==> src/rtl/hcsr04_emulator_pkg.sv <==
// Shared types and default timing for the HC-SR04 responder emulator.
// width_t is also used by the distance front-end for echo widths in microseconds.
package hcsr04_pkg;

  localparam int CLK_PER_US_DEF  = 40;
  localparam int MIN_TRIG_US_DEF = 10;
  localparam int BURST_US_DEF    = 200;
  localparam int TIMEOUT_US_DEF  = 38000;
  localparam int HOLDOFF_US_DEF  = 2000;

  typedef logic [15:0] width_t;

  typedef enum logic [2:0] {
    IDLE,
    TRIG_HIGH,
    BURST,
    ECHO,
    HOLDOFF
  } state_t;

  localparam width_t LFSR_SEED = 16'hACE1;

  // Fibonacci LFSR, taps 16,14,13,11.
  function automatic width_t lfsr_next(input width_t v);
    return {v[14:0], v[15] ^ v[13] ^ v[12] ^ v[10]};
  endfunction

  // Requested width -> legal echo width: no object or oversize gives the timeout,
  // zero is stretched to 1 us so the driver always sees a pulse.
  function automatic width_t clamp_width(input width_t req, input logic obj,
                                         input width_t limit);
    if (!obj)         return limit;
    if (req == '0)    return width_t'(1);
    if (req > limit)  return limit;
    return req;
  endfunction

endpackage

==> src/rtl/hcsr04_emulator_us_tick.sv <==
// Microsecond prescaler: one-cycle tick every CLK_PER_US clocks, restartable
// by a synchronous clear so each FSM phase starts on an exact cycle boundary.
module us_tick
  import hcsr04_pkg::*;
#(
  parameter int CLK_PER_US = CLK_PER_US_DEF
) (
  input  logic clk,
  input  logic reset,
  input  logic clear,
  output logic tick
);

  localparam int            CW   = (CLK_PER_US > 1) ? $clog2(CLK_PER_US) : 1;
  localparam logic [CW-1:0] LAST = CW'(CLK_PER_US - 1);

  logic [CW-1:0] cnt;

  // NOTE: clocked state uses non-blocking assignments so every flop samples
  // pre-edge values regardless of process ordering.
  always_ff @(posedge clk or posedge reset) begin
    if (reset)                     cnt <= '0;
    else if (clear || cnt == LAST) cnt <= '0;
    else                           cnt <= cnt + 1'b1;
  end

  // Not masked by clear: the trigger-width check needs the tick that lands
  // in the same cycle the phase ends.
  assign tick = (cnt == LAST);

endmodule

==> src/rtl/hcsr04_emulator.sv <==
// HC-SR04 responder emulator: validates trig, waits the burst delay, then drives
// echo for the programmed width. Define HCSR04_EMU_JITTER_EN to add 0-7 us LFSR jitter.
module hcsr04_emulator
  import hcsr04_pkg::*;
#(
  parameter int CLK_PER_US  = CLK_PER_US_DEF,
  parameter int MIN_TRIG_US = MIN_TRIG_US_DEF,
  parameter int BURST_US    = BURST_US_DEF,
  parameter int TIMEOUT_US  = TIMEOUT_US_DEF,
  parameter int HOLDOFF_US  = HOLDOFF_US_DEF
) (
  input  logic   clk,
  input  logic   reset,
  input  logic   trig,
  input  width_t echo_us,
  input  logic   obj_present,
  output logic   echo,
  output logic   busy,
  output logic   trig_err
);

  localparam width_t MIN_TRIG   = width_t'(MIN_TRIG_US);
  localparam width_t BURST_LAST = width_t'(BURST_US - 1);
  localparam width_t HOLD_LAST  = width_t'(HOLDOFF_US - 1);
  localparam width_t TIMEOUT_W  = width_t'(TIMEOUT_US);

  // [0],[1] form the synchronizer; [2] is the delayed copy for edge detection.
  logic [2:0] trig_sync;
  logic       trig_rise, trig_fall;

  state_t state, state_n;
  width_t us_cnt, us_now;
  width_t width, width_n;
  width_t width_req, width_lat;
  logic   tick, phase_clear, accept, err_n;

  always_ff @(posedge clk or posedge reset) begin
    if (reset) trig_sync <= '0;
    else       trig_sync <= {trig_sync[1:0], trig};
  end

  assign trig_rise = trig_sync[1] & ~trig_sync[2];
  assign trig_fall = ~trig_sync[1] & trig_sync[2];

  us_tick #(.CLK_PER_US(CLK_PER_US)) u_tick (
    .clk   (clk),
    .reset (reset),
    .clear (phase_clear),
    .tick  (tick)
  );

  // Count including the current tick, saturating at all-ones.
  assign us_now = (tick && us_cnt != '1) ? us_cnt + 1'b1 : us_cnt;

  assign accept    = (state == TRIG_HIGH) && trig_fall && (us_now >= MIN_TRIG);
  assign width_req = clamp_width(echo_us, obj_present, TIMEOUT_W);

`ifdef HCSR04_EMU_JITTER_EN
  width_t      lfsr;
  logic [16:0] jit_sum;

  always_ff @(posedge clk or posedge reset) begin
    if (reset)       lfsr <= LFSR_SEED;
    else if (accept) lfsr <= lfsr_next(lfsr);
  end

  assign jit_sum   = {1'b0, width_req} + {14'b0, lfsr[2:0]};
  assign width_lat = (jit_sum > {1'b0, TIMEOUT_W}) ? TIMEOUT_W : jit_sum[15:0];
`else
  assign width_lat = width_req;
`endif

  // NOTE: every output of this block gets a default first; otherwise a path
  // that skips an assignment would infer a latch.
  always_comb begin
    state_n = state;
    width_n = width;
    err_n   = 1'b0;
    case (state)
      IDLE:      if (trig_rise) state_n = TRIG_HIGH;
      TRIG_HIGH: begin
        if (accept) begin
          state_n = BURST;
          width_n = width_lat;
        end else if (trig_fall) begin
          state_n = IDLE;
          err_n   = 1'b1;
        end
      end
      BURST:     if (tick && us_cnt == BURST_LAST)   state_n = ECHO;
      ECHO:      if (tick && us_cnt == width - 1'b1) state_n = HOLDOFF;
      HOLDOFF:   if (tick && us_cnt == HOLD_LAST)    state_n = IDLE;
      default:   state_n = IDLE;
    endcase
  end

  // Restart both the prescaler and the us counter on every state entry.
  assign phase_clear = (state_n != state);

  always_ff @(posedge clk or posedge reset) begin
    if (reset) begin
      state    <= IDLE;
      us_cnt   <= '0;
      width    <= '0;
      echo     <= 1'b0;
      busy     <= 1'b0;
      trig_err <= 1'b0;
    end else begin
      state    <= state_n;
      us_cnt   <= phase_clear ? '0 : us_now;
      width    <= width_n;
      echo     <= (state_n == ECHO);
      busy     <= (state_n == BURST) || (state_n == ECHO) || (state_n == HOLDOFF);
      trig_err <= err_n;
    end
  end

endmodule

==> config.mk <==
export PLATFORM = ihp-sg13g2
export DESIGN_NAME = hcsr04_emulator
export DESIGN_NICKNAME = d
export VERILOG_FILES = /design/src/rtl/hcsr04_emulator_pkg.sv /design/src/rtl/hcsr04_emulator_us_tick.sv /design/src/rtl/hcsr04_emulator.sv
export SDC_FILE = /design/constraint.sdc
export NUM_CORES = 1
export LEC_CHECK = 0
export BUFFER_PORTS_ARGS = -buffer_cell sg13g2_buf_2
export CAP_MARGIN = 20
export CORE_UTILIZATION = 30
export DETAILED_ROUTE_END_ITERATION = 8
export HOLD_SLACK_MARGIN = 0.02
export SYNTH_ARGS = -nofsm -noshare
export SYNTH_HDL_FRONTEND = slang
export SYNTH_SLANG_ARGS = --single-unit
==> constraint.sdc <==
create_clock -name clk -period 2.35 [get_ports clk]
set_input_delay 0.1175 -clock clk [delete_from_list [all_inputs] [get_ports clk]]
set_output_delay 0.1175 -clock clk [all_outputs]
set_load 0.005 [all_outputs]
; ---- Yosys cells after proc, flatten, opt, wreduce, memory -nomap -nowiden
; Index checks and enable logic that the tools add are counted.
[word_totals]
ff_bits = 47
latchBits = 0
mem_bits_rw = 0
romBits = 0
in_bits = 20
output_inout_bits = 3
wordCells = 66
memories = 0
[op_classes]
n_addsub = 3
multipliers = 0
div_mod_pow = 0
magnitude_cmp = 2
n_eq_ne = 13
shifts = 0
n_mux = 24
bitwise = 4
reduce_logical = 12
[ops]
columns = operator, count
row1 = 16-bit two-way mux, 8
row2 = 3-bit two-way mux, 6
row3 = 16-bit by 1-bit adder with 16-bit output (second input constant), 1
row4 = 16-bit by 11-bit == test with 1-bit output (second input constant), 1
row5 = 16-bit == test, 1
row6 = 16-bit by 8-bit == test with 1-bit output (second input constant), 1
row7 = 16-bit by 4-bit >= comparator with 1-bit output (second input constant), 1
row8 = 16-bit greater-than comparator (second input constant), 1
row9 = 16-bit logical NOT, 1
row10 = 16-bit != test (second input constant), 1
row11 = 16-bit by 1-bit subtractor with 16-bit output (second input constant), 1
row12 = 3-bit case mux with 5 select lines, 1
row13 = 3-bit by 2-bit == test with 1-bit output (second input constant), 4
row14 = 1-bit two-way mux, 8
row15 = 6-bit by 1-bit adder with 6-bit output (second input constant), 1
row16 = 3-bit == test (second input constant), 2
row17 = 6-bit == test (second input constant), 1
row18 = 1-bit logical AND, 6
row19 = 6-bit two-way mux, 1
row20 = 3-bit by 1-bit == test with 1-bit output (second input constant), 1
row21 = 3-bit logical NOT, 1
row22 = 1-bit logical OR, 3
row23 = 3-bit != test, 1
row24 = 1-bit bitwise AND, 2
row25 = other kinds (2), 3

; ---- Logic depth before layout (Yosys ltp)
; Gate-level depths: netlist of the first run.
[logic_depth]
depth_word = 10
mapped_depth = 10
mapped_depth_nobuf = 7

; ---- By module
; A second synthesis of the first run with hierarchy kept.
[hier_totals]
cells_unflattened = 354
area_unflattened_um2 = 5354.2
[modules_own_cells]
columns = module, instances, cells_per_inst, area_per_inst_um2, seq_area_each_um2
row1 = hcsr04_emulator, 1, 323, 4826.2, 2008.5
row2 = us_tick, 1, 31, 528.0, 293.9

; ---- Worst setup path before layout of the first run
; Ideal clock, no wire load.
[synth_timing]
path_type = register to register
from = register width[0]
to = register us_cnt[13]
setup_time_ns = 0.132
arrival_ns = 1.549
t_required_ns = 2.218
path_slack_ns = 0.669
path_stages_with_launch = 10
path_buffers = 2
synth_period_minus_slack_ns = 1.681
path_cell_list = dfrbpq_1 > nor4_2 > nand3_1 > nor3_1 > nor4_2 > or4_1 > a221oi_1 > buf_2 > buf_8 > a221oi_1
[synth_via]
elab_chain_cells = 7
[synth_lines]
columns = element, line_no
row1 = from (decl), hcsr04_emulator.sv:33  ; width_t width, width_n;
row2 = from (signal assigned), hcsr04_emulator.sv:111  ; width <= width_n;
row3 = 16-bit by 1-bit subtractor with 16-bit output, hcsr04_emulator.sv:91  ; ECHO: if (tick && us_cnt == width - 1'b1) state_n = HOLDOFF;
row4 = 16-bit == test, hcsr04_emulator.sv:91
row5 = 1-bit logical AND, hcsr04_emulator.sv:91
row6 = 3-bit two-way mux, hcsr04_emulator.sv:91
row7 = 3-bit case mux with 5 select lines, hcsr04_emulator.sv:79  ; case (state)
row8 = 3-bit != test, hcsr04_emulator.sv:98  ; assign phase_clear = (state_n != state);
row9 = 16-bit two-way mux, hcsr04_emulator.sv:110  ; us_cnt <= phase_clear ? '0 : us_now;
row10 = to (signal assigned), hcsr04_emulator.sv:110
row11 = to (decl), hcsr04_emulator.sv:32  ; width_t us_cnt, us_now;
; Every way passes these cells.
; A chain may end at the register's enable or synchronous reset.

; ---- Worst setup path in the final report of the first run
[layout_timing]
from = register width[6]
to = register us_cnt[2]
; Same word-level chain as after synthesis.

==> flow_summary.json, run 1 <==
{
  "max-slew-margin-rel_pct": 83.15,
  "vias": 2502,
  "hp-class": "in2reg",
  "yosysWarnings": 1,
  "diodes": 0,
  "r2r_start": "width[6]$_DFFE_PP0P_",
  "clk_pin_slew_ns": 0.04,
  "place.gp.congestion": 0.5269,
  "place_ws_ns": 0.3473,
  "cpPeakStageDelay_ns": 0.27,
  "finalNetCount": 408,
  "grt_pass1_vias": 2639,
  "ir_worst_vdd_v": 0.002082,
  "wl_metal4_um": 222,
  "clockBufferDepth": 2,
  "fin_util_pct": 33.11,
  "io_pins": 23,
  "first_iter_violations": 124,
  "synthMuxAreaShare_pct": 2.073,
  "cp-end-kind": "flip-flop",
  "die-area_um2": 27990,
  "cts_max_level": 3,
  "hold_depth": 3,
  "synthDistinctLibCells": 29,
  "grt_max_degree": 9,
  "r2r_slack_ns": 0.32,
  "synth_simple_gate_area_share_pct": 34.38,
  "path_cells": "buf_1, or4_1, nor4_1, xnor2_1, a221oi_1, or4_1, a221oi_1, buf_1, nor2_1",
  "reg2reg_to": "us_cnt[2]$_DFF_PP0_",
  "taps": 0,
  "critPathSlowestCell": "or4_1",
  "fin_ws_ns": 0.3170,
  "hold_viol_final": 0,
  "reg2reg_depth": 9,
  "final_layout_size_suffix_gt1_share_pct": 9.044,
  "syn_nets": 367,
  "synthFlopType": "dfrbpq_1",
  "hold_start": "echo_us[9]",
  "status": "finished clean",
  "worst_slew_pin_slew_ns": 0.4226,
  "finalNonFillerCells": 387,
  "cts_buffers": 9,
  "wl_metal2_um": 4680,
  "rsz0062_at_grt": "no",
  "crit_fanout": 8,
  "synth_comb_area_leader": "simple AND/OR/NAND/NOR gates",
  "period_needed_ns": 2.033,
  "post-dp-hpwl_um": 7210,
  "coreArea_um2": 16960,
  "start_kind": "flip-flop",
  "layout_common_cells": "nand2_1 (47), dfrbpq_1 (47), o21ai_1 (32)",
  "cts_tree": "built",
  "wl_per_cell_um": 23.47,
  "setup_viol": 0,
  "syn-cell-area_um2": 5251,
  "ys_ff_latch": 47,
  "drc_errors": 0,
  "ant_nets": 0,
  "place_inst": 376,
  "metal3_wirelength_um": 4178,
  "syn_area_per_cell_um2": 15.13,
  "die_w_um": 167.3,
  "die_y_um": 167.3,
  "rows": 34,
  "worstPathArrival_ns": 2.15,
  "cpLargestDelayFamily": "simple AND/OR/NAND/NOR gates",
  "final.period_utilization_pct": 86.51,
  "cts_sinks": 47,
  "critPathKind": "reg2reg",
  "fanout_violations": 0,
  "overflow": 0,
  "post-cts-setup-buffers": 0,
  "firstDrtPassIters": 4,
  "synth-xor-area-share_pct": 6.635,
  "power.density_nw_per_um2": 258.0,
  "grt.total_usage_pct": 4.659,
  "grt_pass1_wl_um": 15210,
  "crit_buf_inv": 2,
  "routed_wl_um": 9081,
  "io_buffers": 22,
  "leakage_nw": 722.3,
  "critPathRequiredTime_ns": 2.46,
  "start_util_pct": 30.95,
  "slew_violations": 0,
  "hold_path_end": "width[9]$_DFFE_PP0P_",
  "viasPerCell": 6.465,
  "seq_area_frac_synth_pct": 43.85,
  "syn_inst": 347,
  "fin_skew_ns": 0.003131,
  "synth_compound_area_share_pct": 9.154,
  "area_growth_pct": 6.980,
  "fmax_mhz": 491.9,
  "max_cap_violations": 0,
  "fin_tns_setup_ns": 0,
  "clock_latency_ns": 0.23,
  "antenna_found_initial": 0,
  "root_buffer": "buf_4"
}
-- synthesized netlist by cell type, types with 4 or more instances --
cell type,number,area share (%)
and2_1,9,1.6
nor3_1,15,2.6
a221oi_1,4,1.1
nor4_1,11,2.3
or2_1,8,1.4
nor2_1,30,4.1
nand2b_1,10,1.7
o21ai_1,32,5.5
nand4_1,11,2.3
xnor2_1,16,4.4
nand2_1,47,6.5
and4_1,7,1.9
inv_1,12,1.2
mux2_1,6,2.1
xor2_1,8,2.2
nor2b_1,15,2.6
and3_1,7,1.7
buf_1,9,1.2
a21oi_1,7,1.2
a22oi_1,4,0.83
dfrbpq_1,47,44
nand3_1,14,2.4
-- flip-flops by register name, indices dropped and copies added (netlist names) --
name        cells
u_tick.cnt      6
width          16
trig_sync       3
echo            1
us_cnt         16
trig_err        1
state           3
busy            1
-- power breakdown --
part	switching [W]	internal, W
registers	0.00000989	0.00106
clock network	0.000163	0.000142
logic	0.0000453	0.0000311
total	0.000219	0.00123
-- timing repair --
| action | 4_1_cts | 5_1_grt |
|---|---|---|
| endpoints found under the setup margin | 0 | 0 |
| endpoints found under the hold margin | 1 | 0 |
| gates resized for setup | 0 | 0 |
| hold buffers | 1 | 0 |
-- how the worst max path moves through the flow --
stage	start	end	slack [ns]	depth (start not counted)
after global placement	width[0]$_DFFE_PP0P_	us_cnt[3]$_DFF_PP0_	0.48	8
after global routing	width[6]$_DFFE_PP0P_	us_cnt[2]$_DFF_PP0_	0.16	9
after CTS	width[6]$_DFFE_PP0P_	us_cnt[2]$_DFF_PP0_	0.32	9
after detailed placement	width[6]$_DFFE_PP0P_	us_cnt[2]$_DFF_PP0_	0.35	9
after floorplan	width[0]$_DFFE_PP0P_	us_cnt[13]$_DFF_PP0_	0.67	9
final	width[6]$_DFFE_PP0P_	us_cnt[2]$_DFF_PP0_	0.32	9
-- worst min-delay path, delay by kind of cell --
family | cells | cell delay [ns]
and+or+nand+nor | 1 | 0.03
buffers and inverters | 1 | 0.06
AOI/OAI and AO/OA | 1 | 0.05
-- area by class of cell --
class,instances,area (µm²)
Timing Repair Buffer,44,370.1
Sequential cell,47,2302
Fill cell,1131,11350
Clock inverter,1,5.443
Inverter,12,65.32
Clock buffer,9,130.6
Multi-Input combinational cell,274,2743
-- logic make-up (layout without fill, tap and decap cells) --
kind of cell    Yosys count  in the layout
flops                    47             47
simple gates            195            195
compound gates           49             49
mux                       6              6
buf+inv                  26             66
xor+xnor                 24             24
-- through the flow --
stage / cell area [µm²] / hold slack (ns) / power, W
finish: 5617 / 0.05840 / 0.001449
detailed placement: 5465 / 0.1883 / 0.001155
global placement: 5465 / 0.1879 / 0.001152
floorplan: 5251 / 0.1497 / 0.001135
global route: 5617 / 0.04394 / 0.001502
CTS: 5617 / 0.04177 / 0.001466
-- metal layers --
| metal | track usage (%) | share of wire, % | vias to the layer above |
|---|---|---|---|
| Metal4 | 0.1788 | 2.4 | 0 |
| Metal3 | 7.625 | 46 | 53 |
| Metal2 | 11.25 | 52 | 1118 |
| Metal5 | 0 | 0 | - |
| Metal1 | - | - | 1331 |
Note: power is estimated with default switching activity, not from simulation.
==> run 2, diff against run 1 <==
==> constraint.sdc (replaced) <==
create_clock -name clk -period 1.64 [get_ports clk]
set_input_delay 0.082 -clock clk [delete_from_list [all_inputs] [get_ports clk]]
set_output_delay 0.082 -clock clk [all_outputs]
set_load 0.005 [all_outputs]
==> run 2 against run 1 <==
  * The run now ends with setup timing unresolved
  * Global-route usage increased by 0.33 points
  * Clock skew increased by 0.0051 ns
  * Via count increased by 12%
  * Register-to-register slack got worse by 0.37 ns
  * Critical path type unchanged
==> flow_summary.json, run 2 (synthesized netlist as in run 1, its figures left out) <==
{
  "status": "complete, but fails checks",
  "violations": "setup timing",
  "drc_errors": 0,
  "finalNetCount": 482,
  "path_common_cell": "a221oi_1",
  "wl_metal2_um": 5392,
  "hold_viol_final": 0,
  "ir_worst_vdd_v": 0.004279,
  "mostFrequentLayoutCell": "buf_1",
  "finalNonFillerCells": 467,
  "grt_pass1_vias": 2763,
  "hold-worst-slack_ns": 0.07110,
  "p_sw_w": 0.0003436,
  "start_util_pct": 30.95,
  "combPwrFrac_pct": 7.6,
  "fmax_mhz": 589.2,
  "fin_ws_ns": -0.05723,
  "path_cells": "nor4_2, buf_2, buf_1, xnor2_1, a221oi_1, nand4_1, or4_1, a221oi_1, buf_2, buf_8, a221oi_1",
  "first_iter_violations": 141,
  "overflow": 0,
  "coreArea_um2": 16960,
  "place.gp.congestion": 0.5142,
  "io_buffers": 22,
  "setup_viol": 14,
  "fanout_violations": 0,
  "fin_skew_ns": 0.008227,
  "worstPathArrival_ns": 1.80,
  "hold_start": "echo_us[10]",
  "critPathRequiredTime_ns": 1.75,
  "internal-power_w": 0.001839,
  "clk_pin_slew_ns": 0.05,
  "ant_nets": 0,
  "seq_power_share_pct": 69.7,
  "die_y_um": 167.3,
  "final_layout_size_suffix_gt1_share_pct": 13.92,
  "cts_max_level": 3,
  "slew_violations": 0,
  "die_w_um": 167.3,
  "clockBufferDepth": 2,
  "wl_metal4_um": 369,
  "critPathSlowestCell": "or4_1",
  "cts_tree": "built",
  "p_sw_share_pct": 15.74,
  "critPathLaunch": "width[1]$_DFFE_PP0P_",
  "hp-class": "in2reg",
  "io_pins": 23,
  "top_regs": "us_cnt: 16 flops, width: 16 flops, u_tick.cnt: 6 flops",
  "grt.total_usage_pct": 4.987,
  "rows": 34,
  "rsz0062_at_grt": "yes",
  "viasPerCell": 6.026,
  "wl_per_cell_um": 21.53,
  "metal3_wirelength_um": 4293,
  "layout_common_cells": "buf_1 (74), nand2_1 (47), dfrbpq_1 (43)",
  "area_growth_pct": 22.22,
  "die-area_um2": 27990,
  "cpPeakStageDelay_ns": 0.21,
  "taps": 0,
  "vias": 2814,
  "max_cap_violations": 0,
  "leakage_nw": 685.2,
  "diodes": 0,
  "max-slew-margin-rel_pct": 90.98,
  "period_needed_ns": 1.697,
  "place_inst": 425,
  "start_kind": "flip-flop",
  "power.density_nw_per_um2": 340.2,
  "antenna_found_initial": 0,
  "cts_buffers": 9,
  "critPathKind": "reg2reg",
  "cp-end-kind": "flip-flop",
  "cts_sinks": 47,
  "post-dp-hpwl_um": 7713,
  "firstDrtPassIters": 4,
  "grt_max_degree": 9,
  "root_buffer": "buf_4",
  "r2r_start": "width[1]$_DFFE_PP0P_",
  "clockPowerShare_pct": 22.7,
  "crit_fanout": 8,
  "worst_slew_pin_slew_ns": 0.2261,
  "grt_pass1_wl_um": 16390,
  "final.period_utilization_pct": 103.5,
  "clock_latency_ns": 0.24,
  "routed_wl_um": 10060
}
run 2: critical path: cells and delay by family, from the launching register on:
| kind | cells | cell delay [ns] |
|---|---|---|
| simple gates | 3 | 0.51 |
| xor+xnor | 1 | 0.08 |
| buf+inv | 4 | 0.45 |
| flops | 1 | 0.20 |
| compound gates | 3 | 0.34 |
run 2: routing by layer:
metal   GRT usage [%]  part of all wire [%]
Metal4              0                   3.7
Metal5              0                     0
Metal2          12.19                    54
Metal3          8.192                    43
run 2: cell type report:
class / count / area (µm²)
clock buffer: 15 / 174.2
timing repair buffer: 118 / 1069
multi-input combinational: 274 / 2794
sequential: 47 / 2310
fill: 1090 / 10550
clock inverter: 1 / 5.443
inverter: 12 / 65.32
run 2: path summary, 6_finish.rpt:
kind,endpoint,cells after the start,slack (ns)
max,us_cnt[13]$_DFF_PP0_,11,-0.06
min,width[10]$_DFFE_PP0P_,3,0.07
max reg2reg,us_cnt[13]$_DFF_PP0_,11,-0.06
min reg2reg,trig_sync[1]$_DFF_PP0_,0,0.20
max in group asynchronous,state[1]$_DFF_PP0_,4,0.98
min in group asynchronous,width[12]$_DFFE_PP0P_,2,0.11
run 2: power by group through the flow:
| stage | clock network (W) | logic, W | registers, W |
|---|---|---|---|
| 3_3_place_gp | 0 | 0.000137 | 0.00154 |
| 6_report | 0.000496 | 0.000166 | 0.00152 |
| 2_1_floorplan | 0 | 0.0000820 | 0.00154 |
| 4_1_cts | 0.000516 | 0.000149 | 0.00152 |
| 3_5_place_dp | 0 | 0.000140 | 0.00154 |
| 5_1_grt | 0.000562 | 0.000182 | 0.00152 |
run 2: metrics by stage:
stage / total power (W) / setup WS (ns) / cell area (µm²) / utilization [%] / setup TNS, ns
3_5_place_dp: 0.001681 / -0.1648 / 5910 / 34.83 / -3.094
5_1_grt: 0.002264 / -0.1687 / 6418 / 37.83 / -3.897
2_1_floorplan: 0.001626 / -0.007871 / 5273 / - / -0.007871
4_1_cts: 0.002185 / -0.07110 / 6207 / 36.59 / -0.7381
6_report: 0.002183 / -0.05723 / 6418 / 37.83 / -0.4850
3_3_place_gp: 0.001676 / -0.05485 / 5910 / 34.83 / -0.8003
run 2: what timing repair did:
action | CTS | global route
endpoints found under the hold margin | 5 | 5
setup endpoints to repair | 24 | 41
hold buffers | 5 | 5
setup buffers | 4 | 12
pin swaps | 7 | 15
resized for setup | 3 | 12
==> run 3, diff against run 2 <==
--- a/config.mk
+++ b/config.mk
@@ -10,6 +10,7 @@
 export CORE_UTILIZATION = 30
 export DETAILED_ROUTE_END_ITERATION = 8
 export HOLD_SLACK_MARGIN = 0.02
+export SKIP_CTS_REPAIR_TIMING = 1
 export SYNTH_ARGS = -nofsm -noshare
 export SYNTH_HDL_FRONTEND = slang
 export SYNTH_SLANG_ARGS = --single-unit
==> constraint.sdc (replaced) <==
create_clock -name clk -period 1.64 [get_ports clk]
set_input_delay 0.082 -clock clk [delete_from_list [all_inputs] [get_ports clk]]
set_output_delay 0.082 -clock clk [all_outputs]
set_load 0.05 [all_outputs]
==> run 3 against run 2 <==
  * The flow still finishes with violations (setup timing)
  * Combinational power hardly changed
  * Routed wire length is 1.1% lower
  * Clock-buffer cell count stayed put
  * Die area stayed put
  * Final cell count is 1.7% lower
  * Via count is 0.71% lower
==> flow_summary.json, run 3 (synthesized netlist as in run 1, its figures left out) <==
{
  "clk_pin_slew_ns": 0.05,
  "cts_tree": "built",
  "crit_buf_inv": 5,
  "cts_max_level": 3,
  "worst_slew_pin_slew_ns": 0.2240,
  "cts_sinks": 47,
  "fin_skew_ns": 0.008628,
  "path_common_cell": "nor4_2",
  "hold_viol_final": 0,
  "wl_per_cell_um": 21.66,
  "io_pins": 23,
  "cp-end-kind": "flip-flop",
  "routed_wl_um": 9944,
  "hold_path_end": "width[3]$_DFFE_PP0P_",
  "cpPeakStageDelay_ns": 0.23,
  "rsz0062_at_grt": "yes",
  "hold_start": "echo_us[3]",
  "max-slew-margin-rel_pct": 91.07,
  "rows": 34,
  "antenna_found_initial": 0,
  "final_layout_size_suffix_gt1_share_pct": 14.16,
  "r2r_slack_ns": -0.12,
  "grt_pass1_wl_um": 16190,
  "finalNetCount": 474,
  "hp-class": "in2reg",
  "grt.total_usage_pct": 4.931,
  "reg2reg_depth": 12,
  "fmax_mhz": 569.8,
  "period_needed_ns": 1.755,
  "die-area_um2": 27990,
  "reg2reg_to": "us_cnt[13]$_DFF_PP0_",
  "clockBufferDepth": 2,
  "worstPathArrival_ns": 1.86,
  "overflow": 0,
  "start_util_pct": 30.95,
  "cpLargestDelayFamily": "simple AND/OR/NAND/NOR gates",
  "fin_ws_ns": -0.1151,
  "diodes": 0,
  "grt_pass1_vias": 2757,
  "critPathKind": "reg2reg",
  "first_iter_violations": 160,
  "io_buffers": 22,
  "drc_errors": 0,
  "root_buffer": "buf_4",
  "status": "complete, but fails checks",
  "top_regs": "us_cnt: 16 flops, width: 16 flops, u_tick.cnt: 6 flops",
  "fanout_violations": 0,
  "leakage_nw": 688.9,
  "crit_fanout": 8,
  "place.gp.congestion": 0.5142,
  "r2r_start": "width[1]$_DFFE_PP0P_",
  "mostFrequentLayoutCell": "buf_1",
  "ir_worst_vdd_v": 0.004276,
  "firstDrtPassIters": 4,
  "layout_common_cells": "buf_1 (68), nand2_1 (47), dfrbpq_1 (44)",
  "vias": 2794,
  "clock_latency_ns": 0.24,
  "power.density_nw_per_um2": 343.2,
  "fillers": 1090,
  "critPathRequiredTime_ns": 1.75,
  "place_ws_ns": -0.1648,
  "viasPerCell": 6.087,
  "fin_util_pct": 37.50,
  "final.period_utilization_pct": 107.0,
  "ant_nets": 0,
  "max_cap_violations": 0,
  "start_kind": "flip-flop",
  "coreArea_um2": 16960,
  "critPathSlowestCell": "or4_1",
  "post-dp-hpwl_um": 7713,
  "path_cells": "nor4_2, buf_2, buf_1, nand3_1, buf_4, nor4_2, nor4_2, or4_1, a221oi_1, buf_2, buf_8, a221oi_1",
  "slew_violations": 0,
  "fin_tns_setup_ns": -1.735,
  "area_growth_pct": 21.15,
  "hold_depth": 3,
  "die_w_um": 167.3,
  "setup_viol": 22,
  "taps": 0,
  "cts_buffers": 9,
  "die_y_um": 167.3,
  "grt_max_degree": 9,
  "violations": "setup timing"
}
run 3: cell count changes in the layout (fill, tap and decap cells not counted):
| cell | change |
|---|---|
| nor4_2 | +1 |
| buf_1 | -6 |
| dlygate4sd3_1 | -1 |
| nor2_1 | -1 |
| nor2_2 | +1 |
| nor4_1 | -1 |
| dfrbpq_1 | +1 |
| dfrbpq_2 | -1 |
| buf_2 | -1 |
run 3: per-layer routing:
metal,wire length [µm],GRT usage [%],vias up
Metal5,24,0,-
Metal4,432,0,2
Metal3,4317,8.229,95
Metal2,5170,11.88,1226
Metal1,-,-,1471
run 3: worst max path at each step:
| stage | endpoint | slack, ns | from | cells after the start |
|---|---|---|---|---|
| after floorplan | us_cnt[13]$_DFF_PP0_ | -0.008 | width[3]$_DFFE_PP0P_ | 9 |
| after global placement | us_cnt[13]$_DFF_PP0_ | -0.05 | width[3]$_DFFE_PP0P_ | 9 |
| after detailed placement | us_cnt[0]$_DFF_PP0_ | -0.16 | width[3]$_DFFE_PP0P_ | 8 |
| after CTS | us_cnt[0]$_DFF_PP0_ | -0.17 | width[3]$_DFFE_PP0P_ | 8 |
| after global routing | us_cnt[13]$_DFF_PP0_ | -0.23 | width[1]$_DFFE_PP0P_ | 12 |
| final | us_cnt[13]$_DFF_PP0_ | -0.12 | width[1]$_DFFE_PP0P_ | 12 |
run 3: report_power, final:
group          internal [W]  switching (W)
combinational     0.0000791      0.0000871
sequential          0.00151     0.00000733
clock              0.000244       0.000251
run 3: cell type report:
| type | count | area (µm²) | area share (%) |
|---|---|---|---|
| Clock buffer | 15 | 174.2 | 2.738 |
| Clock inverter | 1 | 5.443 | 0.08557 |
| Inverter | 12 | 65.32 | 1.027 |
| Multi-Input combinational cell | 274 | 2809 | 44.15 |
| Sequential cell | 47 | 2308 | 36.28 |
| Timing Repair Buffer | 110 | 999.7 | 15.72 |
run 3: through the flow:
step | hold WS, ns | instance area, µm² | total power, W | cells
4_1_cts | -0.08542 | 6089 | 0.002179 | 441
3_3_place_gp | 0.1746 | 5910 | 0.001678 | 425
6_report | 0.03791 | 6361 | 0.002183 | 459
5_1_grt | 0.02168 | 6361 | 0.002264 | 459
3_5_place_dp | 0.1740 | 5910 | 0.001683 | 425
2_1_floorplan | 0.1142 | 5273 | 0.001629 | 347
run 3: worst min-delay path, cell delays in order:
cell,delay [ns]
buf_2,0.06
nand2_1,0.04
o21ai_1,0.05
